File: src/rtl/ifu.sv
// Instruction fetch unit: credit-limited in-order fetch with redirect handling.
// Responses for requests issued before a redirect are counted off and discarded.
module ifu #(
    parameter logic [31:0] RESET_PC        = 32'h8000_0000,
    parameter int          MAX_OUTSTANDING = 4
) (
    input  logic        clk,
    input  logic        rst,
    output logic        imem_req_tvalid,
    input  logic        imem_req_tready,
    output logic [31:0] imem_req_tdata,
    input  logic        imem_rsp_tvalid,
    output logic        imem_rsp_tready,
    input  logic [31:0] imem_rsp_tdata,
    input  logic        redirect_valid,
    input  logic [31:0] redirect_pc,
    output logic        ifid_tvalid,
    input  logic        ifid_tready,
    output logic [63:0] ifid_tdata
);

    localparam int CW = $clog2(MAX_OUTSTANDING + 1);
    localparam int PW = $clog2(MAX_OUTSTANDING);
    localparam logic [CW:0]   LIMIT = (CW + 1)'(MAX_OUTSTANDING);
    localparam logic [PW-1:0] LAST  = PW'(MAX_OUTSTANDING - 1);

    logic [31:0]   fetch_pc;
    logic [31:0]   req_addr;
    logic [31:0]   resp_pc;
    logic          held;
    logic [CW-1:0] outstanding;
    logic [CW-1:0] drop_cnt;
    logic [CW-1:0] count;
    logic [PW-1:0] wr_ptr;
    logic [PW-1:0] rd_ptr;
    logic [63:0]   fifo [MAX_OUTSTANDING];

    logic          credit_ok;
    logic          new_req;
    logic          req_fire;
    logic          rsp_ok;
    logic          push;
    logic          pop;
    logic          held_next;
    logic [CW-1:0] out_next;
    logic [31:0]   redir_pc;

    function automatic logic [PW-1:0] ptr_inc(input logic [PW-1:0] p);
        return (p == LAST) ? '0 : p + PW'(1);
    endfunction

    assign credit_ok       = ({1'b0, outstanding} + {1'b0, count}) < LIMIT;
    assign imem_req_tvalid = rst && (held || credit_ok);
    assign imem_req_tdata  = held ? req_addr : fetch_pc;
    assign imem_rsp_tready = 1'b1;

    assign new_req   = imem_req_tvalid && !held;
    assign req_fire  = imem_req_tvalid && imem_req_tready;
    assign held_next = imem_req_tvalid && !imem_req_tready;
    // A response with nothing outstanding is a protocol error and is ignored.
    assign rsp_ok    = imem_rsp_tvalid && (outstanding != '0);
    assign push      = rsp_ok && !redirect_valid && (drop_cnt == '0);
    assign out_next  = outstanding + CW'(req_fire) - CW'(rsp_ok);
    assign redir_pc  = {redirect_pc[31:2], 2'b00};

    assign ifid_tvalid = rst && (count != '0) && !redirect_valid;
    assign ifid_tdata  = fifo[rd_ptr];
    assign pop         = ifid_tvalid && ifid_tready;

    always_ff @(posedge clk) begin
        if (!rst) begin
            fetch_pc    <= RESET_PC;
            req_addr    <= RESET_PC;
            resp_pc     <= RESET_PC;
            held        <= 1'b0;
            outstanding <= '0;
            drop_cnt    <= '0;
            count       <= '0;
            wr_ptr      <= '0;
            rd_ptr      <= '0;
        end else begin
            outstanding <= out_next;
            held        <= held_next;
            // A newly presented address is claimed immediately; if it stalls it
            // lives on in req_addr so a redirect cannot change it.
            if (new_req) begin
                req_addr <= fetch_pc;
            end
            if (redirect_valid) begin
                fetch_pc <= redir_pc;
                resp_pc  <= redir_pc;
                drop_cnt <= out_next + CW'(held_next);
                count    <= '0;
                wr_ptr   <= '0;
                rd_ptr   <= '0;
            end else begin
                if (new_req) begin
                    fetch_pc <= fetch_pc + 32'd4;
                end
                if (rsp_ok && (drop_cnt != '0)) begin
                    drop_cnt <= drop_cnt - CW'(1);
                end
                if (push) begin
                    wr_ptr  <= ptr_inc(wr_ptr);
                    resp_pc <= resp_pc + 32'd4;
                end
                if (pop) begin
                    rd_ptr <= ptr_inc(rd_ptr);
                end
                count <= count + CW'(push) - CW'(pop);
            end
        end
    end

    always_ff @(posedge clk) begin
        if (rst && push) begin
            fifo[wr_ptr] <= {resp_pc, imem_rsp_tdata};
        end
    end

`ifndef SYNTHESIS
    rsp_without_request: assert property (@(posedge clk) disable iff (!rst)
        !(imem_rsp_tvalid && (outstanding == '0)));
`endif

endmodule

File: config.mk
export PLATFORM = ihp-sg13g2
export DESIGN_NAME = ifu
export DESIGN_NICKNAME = d
export VERILOG_FILES = /design/src/rtl/ifu.sv
export SDC_FILE = /design/constraint.sdc
export NUM_CORES = 1
export LEC_CHECK = 0
export ABC_CLOCK_PERIOD_IN_PS = 2000
export BUFFER_PORTS_ARGS = -buffer_cell sg13g2_buf_2
export CORE_MARGIN = 17
export CORE_UTILIZATION = 59
export DETAILED_ROUTE_END_ITERATION = 16
export PLACE_DENSITY = 0.87
export SLEW_MARGIN = 20
export SYNTH_ARGS = -nofsm -noshare
export SYNTH_HDL_FRONTEND = slang
export SYNTH_SLANG_ARGS = --single-unit
File: constraint.sdc
create_clock -name clk -period 2 [get_ports clk]
set_input_delay 0 -clock clk [delete_from_list [all_inputs] [get_ports clk]]
set_output_delay 0 -clock clk [all_outputs]
set_load 0.05 [all_outputs]
==> run metrics, run 1 <==
status=finished, final reports clean; clk slew on worst S/H paths=30 ps; f_max=between 500 and 600 MHz; WL Metal4=around 1300 um; initial antenna violation count=0; Critical Path End Type=output port; Min Hold Slack=about 53 ps; pins over their fanout limit=0; cell count after placement=1823; Post-CTS Resized=0; Crit Path Category=reg2out; worst hold start=imem_rsp_tvalid; Chip Width=about 260 um; Mapped Avg Cell Area=~23 um^2; Remaining DRCs=0; Net Sw Frac=between 10% and 20%; total core area=between 0.05 and 0.06 mm^2; CTS H-tree lvls=3; P_int=between 10 and 15 mW; Metal2 wire length=32790 um; CP arrival=1820 ps; FF-to-FF setup slack=around 230 ps; Port-buffer cells=between 150 and 200; Seq/Total Area, Yosys=57.52%; largest net degree at the start of global routing=9; sequential power share=~57%; Comb pwr share=a little under a tenth; Synthesis Warnings=1; Total GRT Usage=between 10% and 20%; DP HPWL=just over 40000 um; CP Data Required Time=roughly 2000 ps; Place WS=between 200 and 250 ps; Initial Utilization=59.92%; Fillers=about 1800; Root Buffer=buf_8; Yosys top cell area share=a little under three fifths; layout net count=a little over 2000; Pwr per Cell Area=around 480 mW/mm^2; Maximum Capacitance Violations=0; P_leak=1093 nW; Metal3 WL post-DR=23560 um; Sink Count=between 300 and 400; setup TNS=0 ps; Via density=roughly 5.9; I/O Pins=169; Syn Inst Count=roughly 1300; area leader, netlist=dfrbpq_1; final worst slack=between 150 and 200 ps; RSZ-0062 raised after global routing=false; Final Max Tran Viols=0; Synth area leaders=dfrbpq_1 58%, mux2_1 15%, mux4_1 7.8%; total die area=0.06763 mm^2; Final Util=75.09%; Worst Tran Pin Value=464.8 ps; gpl congestion=roughly 0.52; antenna viol nets, final=0; Cell variety after synth=34; Area Overhead vs Synth=25.31%; register bit total from synthesis=between 300 and 400; hold depth=4; Vias=roughly 11000; area of the multi-input gates=0.01165 mm^2; ratio of cells with drive above 1 in the final layout=13.09%; Reg2Reg Depth=6; CTS tree=built; Register Area=between 0.015 and 0.02 mm^2; peak supply drop=around 5900 uV; CP Launch Type=register; WL per Instance=just under 30 um; DR pass1 iterations=4; Clk Latency, worst-skew pair=about 320 ps; Min-Delay Endpoint=drop_cnt[1]; Overflow after GRT=0; P_sw=between 3 and 4 mW; # setup viols final=0; highest-count cells in the layout ignoring fill and taps=355 x tiehi, 354 x dfrbpq_1, 246 x mux2_1, 178 x buf_2, 108 x nand2_1; n_diodes=0; first-pass GRT wire length=89280 um; RR Startpoint=resp_pc[4]; chip height=260.1 um; Max Root-Sink Buffers=3; Final Critical Period=between 1500 and 2000 ps; final wirelength=between 50000 and 60000 um; vias in the first global route=between 10000 and 15000; fin crit share=91.03%; reg-to-reg endpoint=resp_pc[28]; Mapped Area=between 0.03 and 0.04 mm^2; HP Class=in2reg; Slew HR=roughly four fifths; final hold vios=0; most common cell after layout, fill and taps aside=tiehi; crit-path max FO=8; Clk network pwr share=32.9%; clock buffer count from CTS=54; Post-Layout Cell Count=around 1900; Iter 0 DRT Violations=593; row cnt=slightly below 60; clk_skew=15.74 ps; Tapcells=0
power by group through the flow:
stage	Combinational, mW	Sequential [mW]	Clock, mW
floorplan	1.22	10.3	0
global placement	1.58	10.4	0
detailed placement	1.61	10.4	0
CTS	1.71	10.3	5.92
global route	1.84	10.3	6.19
finish	1.73	10.3	5.91
state kept, by name (all words and copies together) (netlist names), named ones only:
signal       cells
count            3
rd_ptr           2
fifo           248
req_addr        30
drop_cnt         3
held             1
fetch_pc        30
resp_pc         30
wr_ptr           2
outstanding      3
metal layers:
metal | global-route usage (%) | share of wire [%] | up-vias
Metal1 | - | - | 5916
Metal2 | 29.63 | 57 | 5292
Metal3 | 16.01 | 41 | 220
Metal4 | 0.09557 | 2.3 | 0
Metal5 | 0 | 0 | -
how the worst max path moves through the flow:
| stage | start | to | slack, ps | cells past startpoint |
|---|---|---|---|---|
| final | held | imem_req_tdata[17] | 180 | 6 |
| after global routing | resp_pc[4] | resp_pc[30] | 20 | 6 |
| after CTS | held | imem_req_tdata[17] | 160 | 6 |
| after detailed placement | resp_pc[4] | resp_pc[19] | 250 | 6 |
| after global placement | resp_pc[4] | resp_pc[19] | 270 | 6 |
| after floorplan | resp_pc[5] | resp_pc[28] | 580 | 7 |
synth_stat cells:
library cell and number:
a22oi_1 2, buf_1 88, nand3b_1 3, nor2_1 25, inv_1 15, o21ai_1 96
and4_1 3, nand4_1 26, a21o_1 4, buf_8 3, tiehi 1, nor2b_1 6
nand2_1 108, nor3_1 20, nor4_1 9, buf_2 34, xnor2_1 33, a21oi_1 71
and3_1 4, or2_1 2, mux2_1 246, or3_1 1, nor4_2 1, mux2_2 4
mux4_1 62, xor2_1 32, buf_16 1, nand2b_1 9, and2_1 12, a221oi_1 1
tielo 1, dfrbpq_1 354, or4_1 2, nand3_1 23
worst max-delay path: stages, from the launching register on:
cell and delay [ps]:
dfrbpq_1 240, buf_1 190, buf_1 210, buf_1 230, buf_1 260, mux2_1 220
buf_2 140
through the flow:
| step | total power, mW | instance area [um^2] |
|---|---|---|
| after floorplan | 11.50 | 32740 |
| after global placement | 11.94 | 34250 |
| after detailed placement | 11.99 | 34250 |
| after CTS | 17.93 | 37760 |
| after global routing | 18.37 | 37780 |
| final | 17.95 | 37780 |
cell families (layout without fill, tap and decap cells):
| kind of cell | count (synthesis) | in the layout | share of synthesized area [%] |
|---|---|---|---|
| AOI/OAI and AO/OA | 174 | 174 | 5.314 |
| xor gates and xnor gates | 65 | 65 | 3.130 |
| buffers and inverters | 141 | 430 | 3.798 |
| DFF | 354 | 354 | 57.52 |
| muxes | 312 | 312 | 22.91 |
| other | 2 | 359 | 0.04815 |
| and+or+nand+nor | 254 | 254 | 7.282 |
area by class of cell:
type / count / area share [%]
Sequential cell: 354 / 45.90
Multi-Input combinational cell: 805 / 30.83
Timing Repair Buffer: 357 / 9.711
Tie cell: 359 / 6.897
Clock buffer: 58 / 6.445
Inverter: 15 / 0.2161
what timing repair did:
action,in CTS,in global routing
hold buffers,66,0
setup buffers,0,1
hold endpoints to repair,199,0
endpoints found under the setup margin,0,1
Power figures use the tool's default switching activity.
==> inputs of run 2 (changes only) <==
--- a/config.mk
+++ b/config.mk
@@ -8,10 +8,10 @@
 export ABC_CLOCK_PERIOD_IN_PS = 2000
 export BUFFER_PORTS_ARGS = -buffer_cell sg13g2_buf_2
 export CORE_MARGIN = 17
-export CORE_UTILIZATION = 59
+export CORE_UTILIZATION = 41
 export DETAILED_ROUTE_END_ITERATION = 16
-export PLACE_DENSITY = 0.87
-export SLEW_MARGIN = 20
+export PLACE_DENSITY = 0.65
+export SLEW_MARGIN = 0
 export SYNTH_ARGS = -nofsm -noshare
 export SYNTH_HDL_FRONTEND = slang
 export SYNTH_SLANG_ARGS = --single-unit
==> run metrics, run 2 (synthesized netlist as in run 1, its figures left out) <==
Max Root-Sink Buffers=3; f_max=between 500 and 600 MHz; most common cell after layout, fill and taps aside=tiehi; Root Buffer=buf_8; vias in the first global route=around 12000; Comb pwr share=under 10%; # setup viols final=0; Final Max Tran Viols=0; CP Data Required Time=about 2200 ps; n_diodes=0; reg-to-reg endpoint=resp_pc[29]; row cnt=71; Metal2 wire length=~29000 um; initial antenna violation count=0; fin crit share=approximately 87%; final hold vios=0; P_leak=about 2400 nW; Final Critical Period=around 1700 ps; clk_skew=~7.1 ps; DP Area=0.03423 mm^2; WL Metal4=698 um; Vias=10850; Sink Count=354; Crit Path Category=reg2reg; Tapcells=0; FF-to-FF setup slack=between 200 and 300 ps; Clk Latency, worst-skew pair=around 330 ps; crit-path max FO=8; worst hold start=imem_rsp_tvalid; clk slew on worst S/H paths=30 ps; status=finished, final reports clean; Total GRT Usage=7.641%; Overflow after GRT=0; pins over their fanout limit=0; I/O Pins=roughly 170; area of the multi-input gates=about 0.012 mm^2; Chip Width=roughly 300 um; HP Class=in2reg; CP Launch Type=register; largest net degree at the start of global routing=9; Pwr per Cell Area=about 480 mW/mm^2; WL per Instance=between 20 and 30 um; Clk network pwr share=between 30 and 40%; Via density=5.554; Min-Delay Endpoint=drop_cnt[1]; RSZ-0062 raised after global routing=false; hold depth=4; Reg2Reg Depth=8; ratio of cells with drive above 1 in the final layout=12.85%; setup TNS=0 ps; highest-count cells in the layout ignoring fill and taps=355 x tiehi, 354 x dfrbpq_1, 246 x mux2_1, 180 x buf_2; antenna viol nets, final=0; Worst Tran Pin Value=between 400 and 500 ps; Maximum Capacitance Violations=0; Post-CTS Resized=0; Slew HR=between 80 and 90%; P_sw=around 3.3 mW; Metal3 WL post-DR=roughly 25000 um; Initial Utilization=41.49%; RR Startpoint=outstanding[0]; Remaining DRCs=0; CTS tree=built; Port-buffer cells=~160; Area Overhead vs Synth=25.23%; final wirelength=54580 um; final std cell area, no fill=about 0.038 mm^2; P_int=14.68 mW; CP arrival=1940 ps; Net Sw Frac=~18%; gpl congestion=a little over 0.5; sequential power share=57.4%; total core area=0.07266 mm^2; CTS H-tree lvls=3; Critical Path End Type=register; DR pass1 iterations=4; max FFs per register=about 250; chip height=approximately 310 um; Top reg by flops=fifo; clock buffer count from CTS=54; peak supply drop=roughly 5500 uV; Fillers=3895; DP HPWL=41800 um; layout net count=slightly above 2000; Register Area=0.01734 mm^2; total die area=roughly 0.093 mm^2; first-pass GRT wire length=approximately 85000 um; Iter 0 DRT Violations=roughly 440
run 2: cell count changes in the layout (fill, tap and decap cells not counted):
cell	before	now
buf_1	99	108
buf_8	15	11
buf_2	178	180
buf_4	8	6
dlygate4sd3_1	66	67
run 2: power by group through the flow:
stage | Clock, mW | Sequential, mW | Combinational, mW
after global placement | 0 | 10.4 | 1.61
after global routing | 6.27 | 10.3 | 1.83
after detailed placement | 0 | 10.4 | 1.62
after CTS | 6.02 | 10.3 | 1.71
final | 5.95 | 10.3 | 1.69
after floorplan | 0 | 10.3 | 1.22
run 2: through the flow:
step | setup WS [ps] | hold slack [ps] | utilization [%] | cells | power, mW
2_1_floorplan | 583.0 | 105.1 | - | 1659 | 11.50
3_5_place_dp | 263.2 | 174.1 | 47.11 | 1829 | 12.00
3_3_place_gp | 304.3 | 172.3 | 47.11 | 1829 | 11.97
5_1_grt | 71.42 | 35.22 | 51.97 | 1954 | 18.43
4_1_cts | 237.3 | 6.726 | 51.97 | 1954 | 18.03
6_report | 259.4 | 41.12 | 51.97 | 1954 | 17.94
run 2: what timing repair did:
action,in CTS,in global routing
endpoints found under the hold margin,198,0
hold buffers,67,0
endpoints found under the setup margin,0,0
setup buffers,0,0
run 2: worst max path at each step:
stage / from / to / slack (ps)
2_1_floorplan: resp_pc[5] / resp_pc[28] / 580
3_3_place_gp: outstanding[1] / fifo[2][29] / 300
3_5_place_dp: outstanding[0] / resp_pc[29] / 260
4_1_cts: outstanding[0] / resp_pc[29] / 240
5_1_grt: outstanding[0] / resp_pc[29] / 70
6_report: outstanding[0] / resp_pc[29] / 260
run 2: final cells by class:
class | count | share of cell area (%)
repair buffers | 363 | 9.654
flip-flops and latches | 354 | 45.93
tie cells | 359 | 6.901
multi-input cells | 805 | 30.85
clock buffers | 58 | 6.449
inverters | 15 | 0.2163
run 2: critical path, cell delays in order (launching register included):
cell and delay, ps:
dfrbpq_1 240, nor3_1 140, nor4_1 310, buf_2 230, nand4_1 150, buf_1 180
nor3_1 160, xnor2_1 130, a21oi_1 80
run 2: routing by layer:
layer   GRT usage, %  part of all wire [%]  up-vias
Metal3         12.89                    46       94
Metal1             -                     -     5930
Metal5             0                     0        -
Metal2         18.17                    52     4826
Metal4             0                   1.3        2
==> inputs of run 3 (changes only) <==
--- a/config.mk
+++ b/config.mk
@@ -5,11 +5,12 @@
 export SDC_FILE = /design/constraint.sdc
 export NUM_CORES = 1
 export LEC_CHECK = 0
-export ABC_CLOCK_PERIOD_IN_PS = 2000
+export ABC_CLOCK_PERIOD_IN_PS = 2100
 export BUFFER_PORTS_ARGS = -buffer_cell sg13g2_buf_2
 export CORE_MARGIN = 17
 export CORE_UTILIZATION = 41
 export DETAILED_ROUTE_END_ITERATION = 16
+export GPL_ROUTABILITY_DRIVEN = 0
 export PLACE_DENSITY = 0.65
 export SLEW_MARGIN = 0
 export SYNTH_ARGS = -nofsm -noshare
==> constraint.sdc (replaced) <==
create_clock -name clk -period 2.1 [get_ports clk]
set_input_delay 0 -clock clk [delete_from_list [all_inputs] [get_ports clk]]
set_output_delay 0 -clock clk [all_outputs]
set_load 0.05 [all_outputs]
==> run metrics, run 3 (synthesized netlist as in run 1, its figures left out) <==
CTS H-tree lvls=3; Port-buffer cells=around 160; hold depth=4; WL per Instance=approximately 28 um; Metal2 wire length=between 20000 and 30000 um; ratio of cells with drive above 1 in the final layout=12.43%; Total GRT Usage=7.687%; Post-Layout Cell Count=about 2000; Place WS=~330 ps; CP arrival=1980 ps; Iter 0 DRT Violations=between 400 and 500; Max Root-Sink Buffers=3; crit-path max FO=7; I/O Pins=169; # setup viols final=0; final worst slack=around 320 ps; RSZ-0062 raised after global routing=false; total core area=0.07266 mm^2; final wirelength=~55000 um; antenna viol nets, final=0; Initial Utilization=between 40% and 50%; chip height=between 300 and 400 um; layout net count=a little over 2000; row cnt=71; HP Class=in2reg; Pwr per Cell Area=~450 mW/mm^2; Critical Path End Type=register; Final Max Tran Viols=0; total die area=between 0.09 and 0.1 mm^2; Crit Path Category=reg2reg; Tapcells=0; Sink Count=354; Top reg by flops=fifo; clock buffer count from CTS=54; clk_skew=a little under 9 ps; WL Metal4=570 um; pins over their fanout limit=0; peak supply drop=about 22000 uV; Clk Latency, worst-skew pair=340 ps; slowest stage delay, CP=between 300 and 400 ps; largest delay contributor family on the critical path=simple AND/OR/NAND/NOR gates; first-pass GRT wire length=84890 um; Final Util=around half; cell count after placement=~1800; Vias=~11000; clk slew on worst S/H paths=30 ps; Reg2Reg Depth=6; initial antenna violation count=0; Metal3 WL post-DR=25340 um; CTS tree=built; most common cell after layout, fill and taps aside=tiehi; status=finished, final reports clean; CP Launch Type=register; P_leak=2437 nW; f_max=about 560 MHz; crit-path most repeated cell=nand4_1; setup TNS=0 ps; Worst Tran Pin Value=442.8 ps; max FFs per register=between 200 and 250; highest-count cells in the layout ignoring fill and taps=355 x tiehi, 354 x dfrbpq_1, 246 x mux2_1, 173 x buf_2, 118 x buf_1; n_diodes=0; largest net degree at the start of global routing=9; CP Data Required Time=roughly 2300 ps; Overall Power=around 17 mW; Final Critical Period=1782 ps; Levels on crit path=6; Remaining DRCs=0; Overflow after GRT=0; vias in the first global route=roughly 12000; Via density=~5.6; Chip Width=approximately 300 um; CP Buf/Inv Count=0; crit-path cells=nand4_1 -> nor4_2 -> nand4_1 -> nor3_1 -> xnor2_1 -> a21oi_1; CP max-delay cell=nand4_1; DR pass1 iterations=5; fin crit share=between 80% and 90%; Post-CTS Resized=0; Slew HR=a little over 80%; Area Overhead vs Synth=25.13%; DP HPWL=between 40000 and 50000 um; final hold vios=0; Root Buffer=buf_8; Fillers=between 3000 and 4000; Maximum Capacitance Violations=0
run 3: power by group:
part           switching [mW]  total [mW]  internal, mW
Combinational           0.950        1.61         0.664
Clock                    1.98        5.67          3.68
Sequential              0.180        9.81          9.63
run 3: final timing paths:
path                    from           to  slack [ps]
max               resp_pc[5]  resp_pc[19]         320
min reg2reg      fifo[1][49]  fifo[1][49]         280
max reg2reg       resp_pc[5]  resp_pc[19]         320
min          imem_rsp_tvalid  drop_cnt[1]          50
run 3: final cells by class:
type                            count  area, um^2  area share, %
Clock buffer                       58        2435          6.454
Inverter                           15       81.65         0.2164
Multi-Input combinational cell    805       11650          30.87
Sequential cell                   354       17340          45.97
Tie cell                          359        2605          6.907
Timing Repair Buffer              364        3614          9.581
run 3: per-stage QoR:
stage | hold slack [ps] | area (um^2)
2_1_floorplan | 105.1 | 32740
3_3_place_gp | 170.3 | 34210
6_report | 45.68 | 37730
3_5_place_dp | 176.7 | 34210
5_1_grt | 23.76 | 37730
4_1_cts | 7.715 | 37730
run 3: worst min-delay path: stages:
cell	delay, ps
buf_2	80
nor2b_1	100
a21oi_1	100
a21oi_1	60
run 3: repair_timing:
item / in CTS / in global routing
endpoints found under the hold margin: 203 / 0
setup buffers: 0 / 0
hold buffers: 66 / 0
run 3: routing by layer:
layer / vias up / share of wire (%) / global-route usage [%]
Metal5: - / 0 / 0
Metal4: 0 / 1.0 / 0
Metal3: 105 / 46 / 12.93
Metal2: 4851 / 53 / 18.32
Metal1: 5942 / - / -
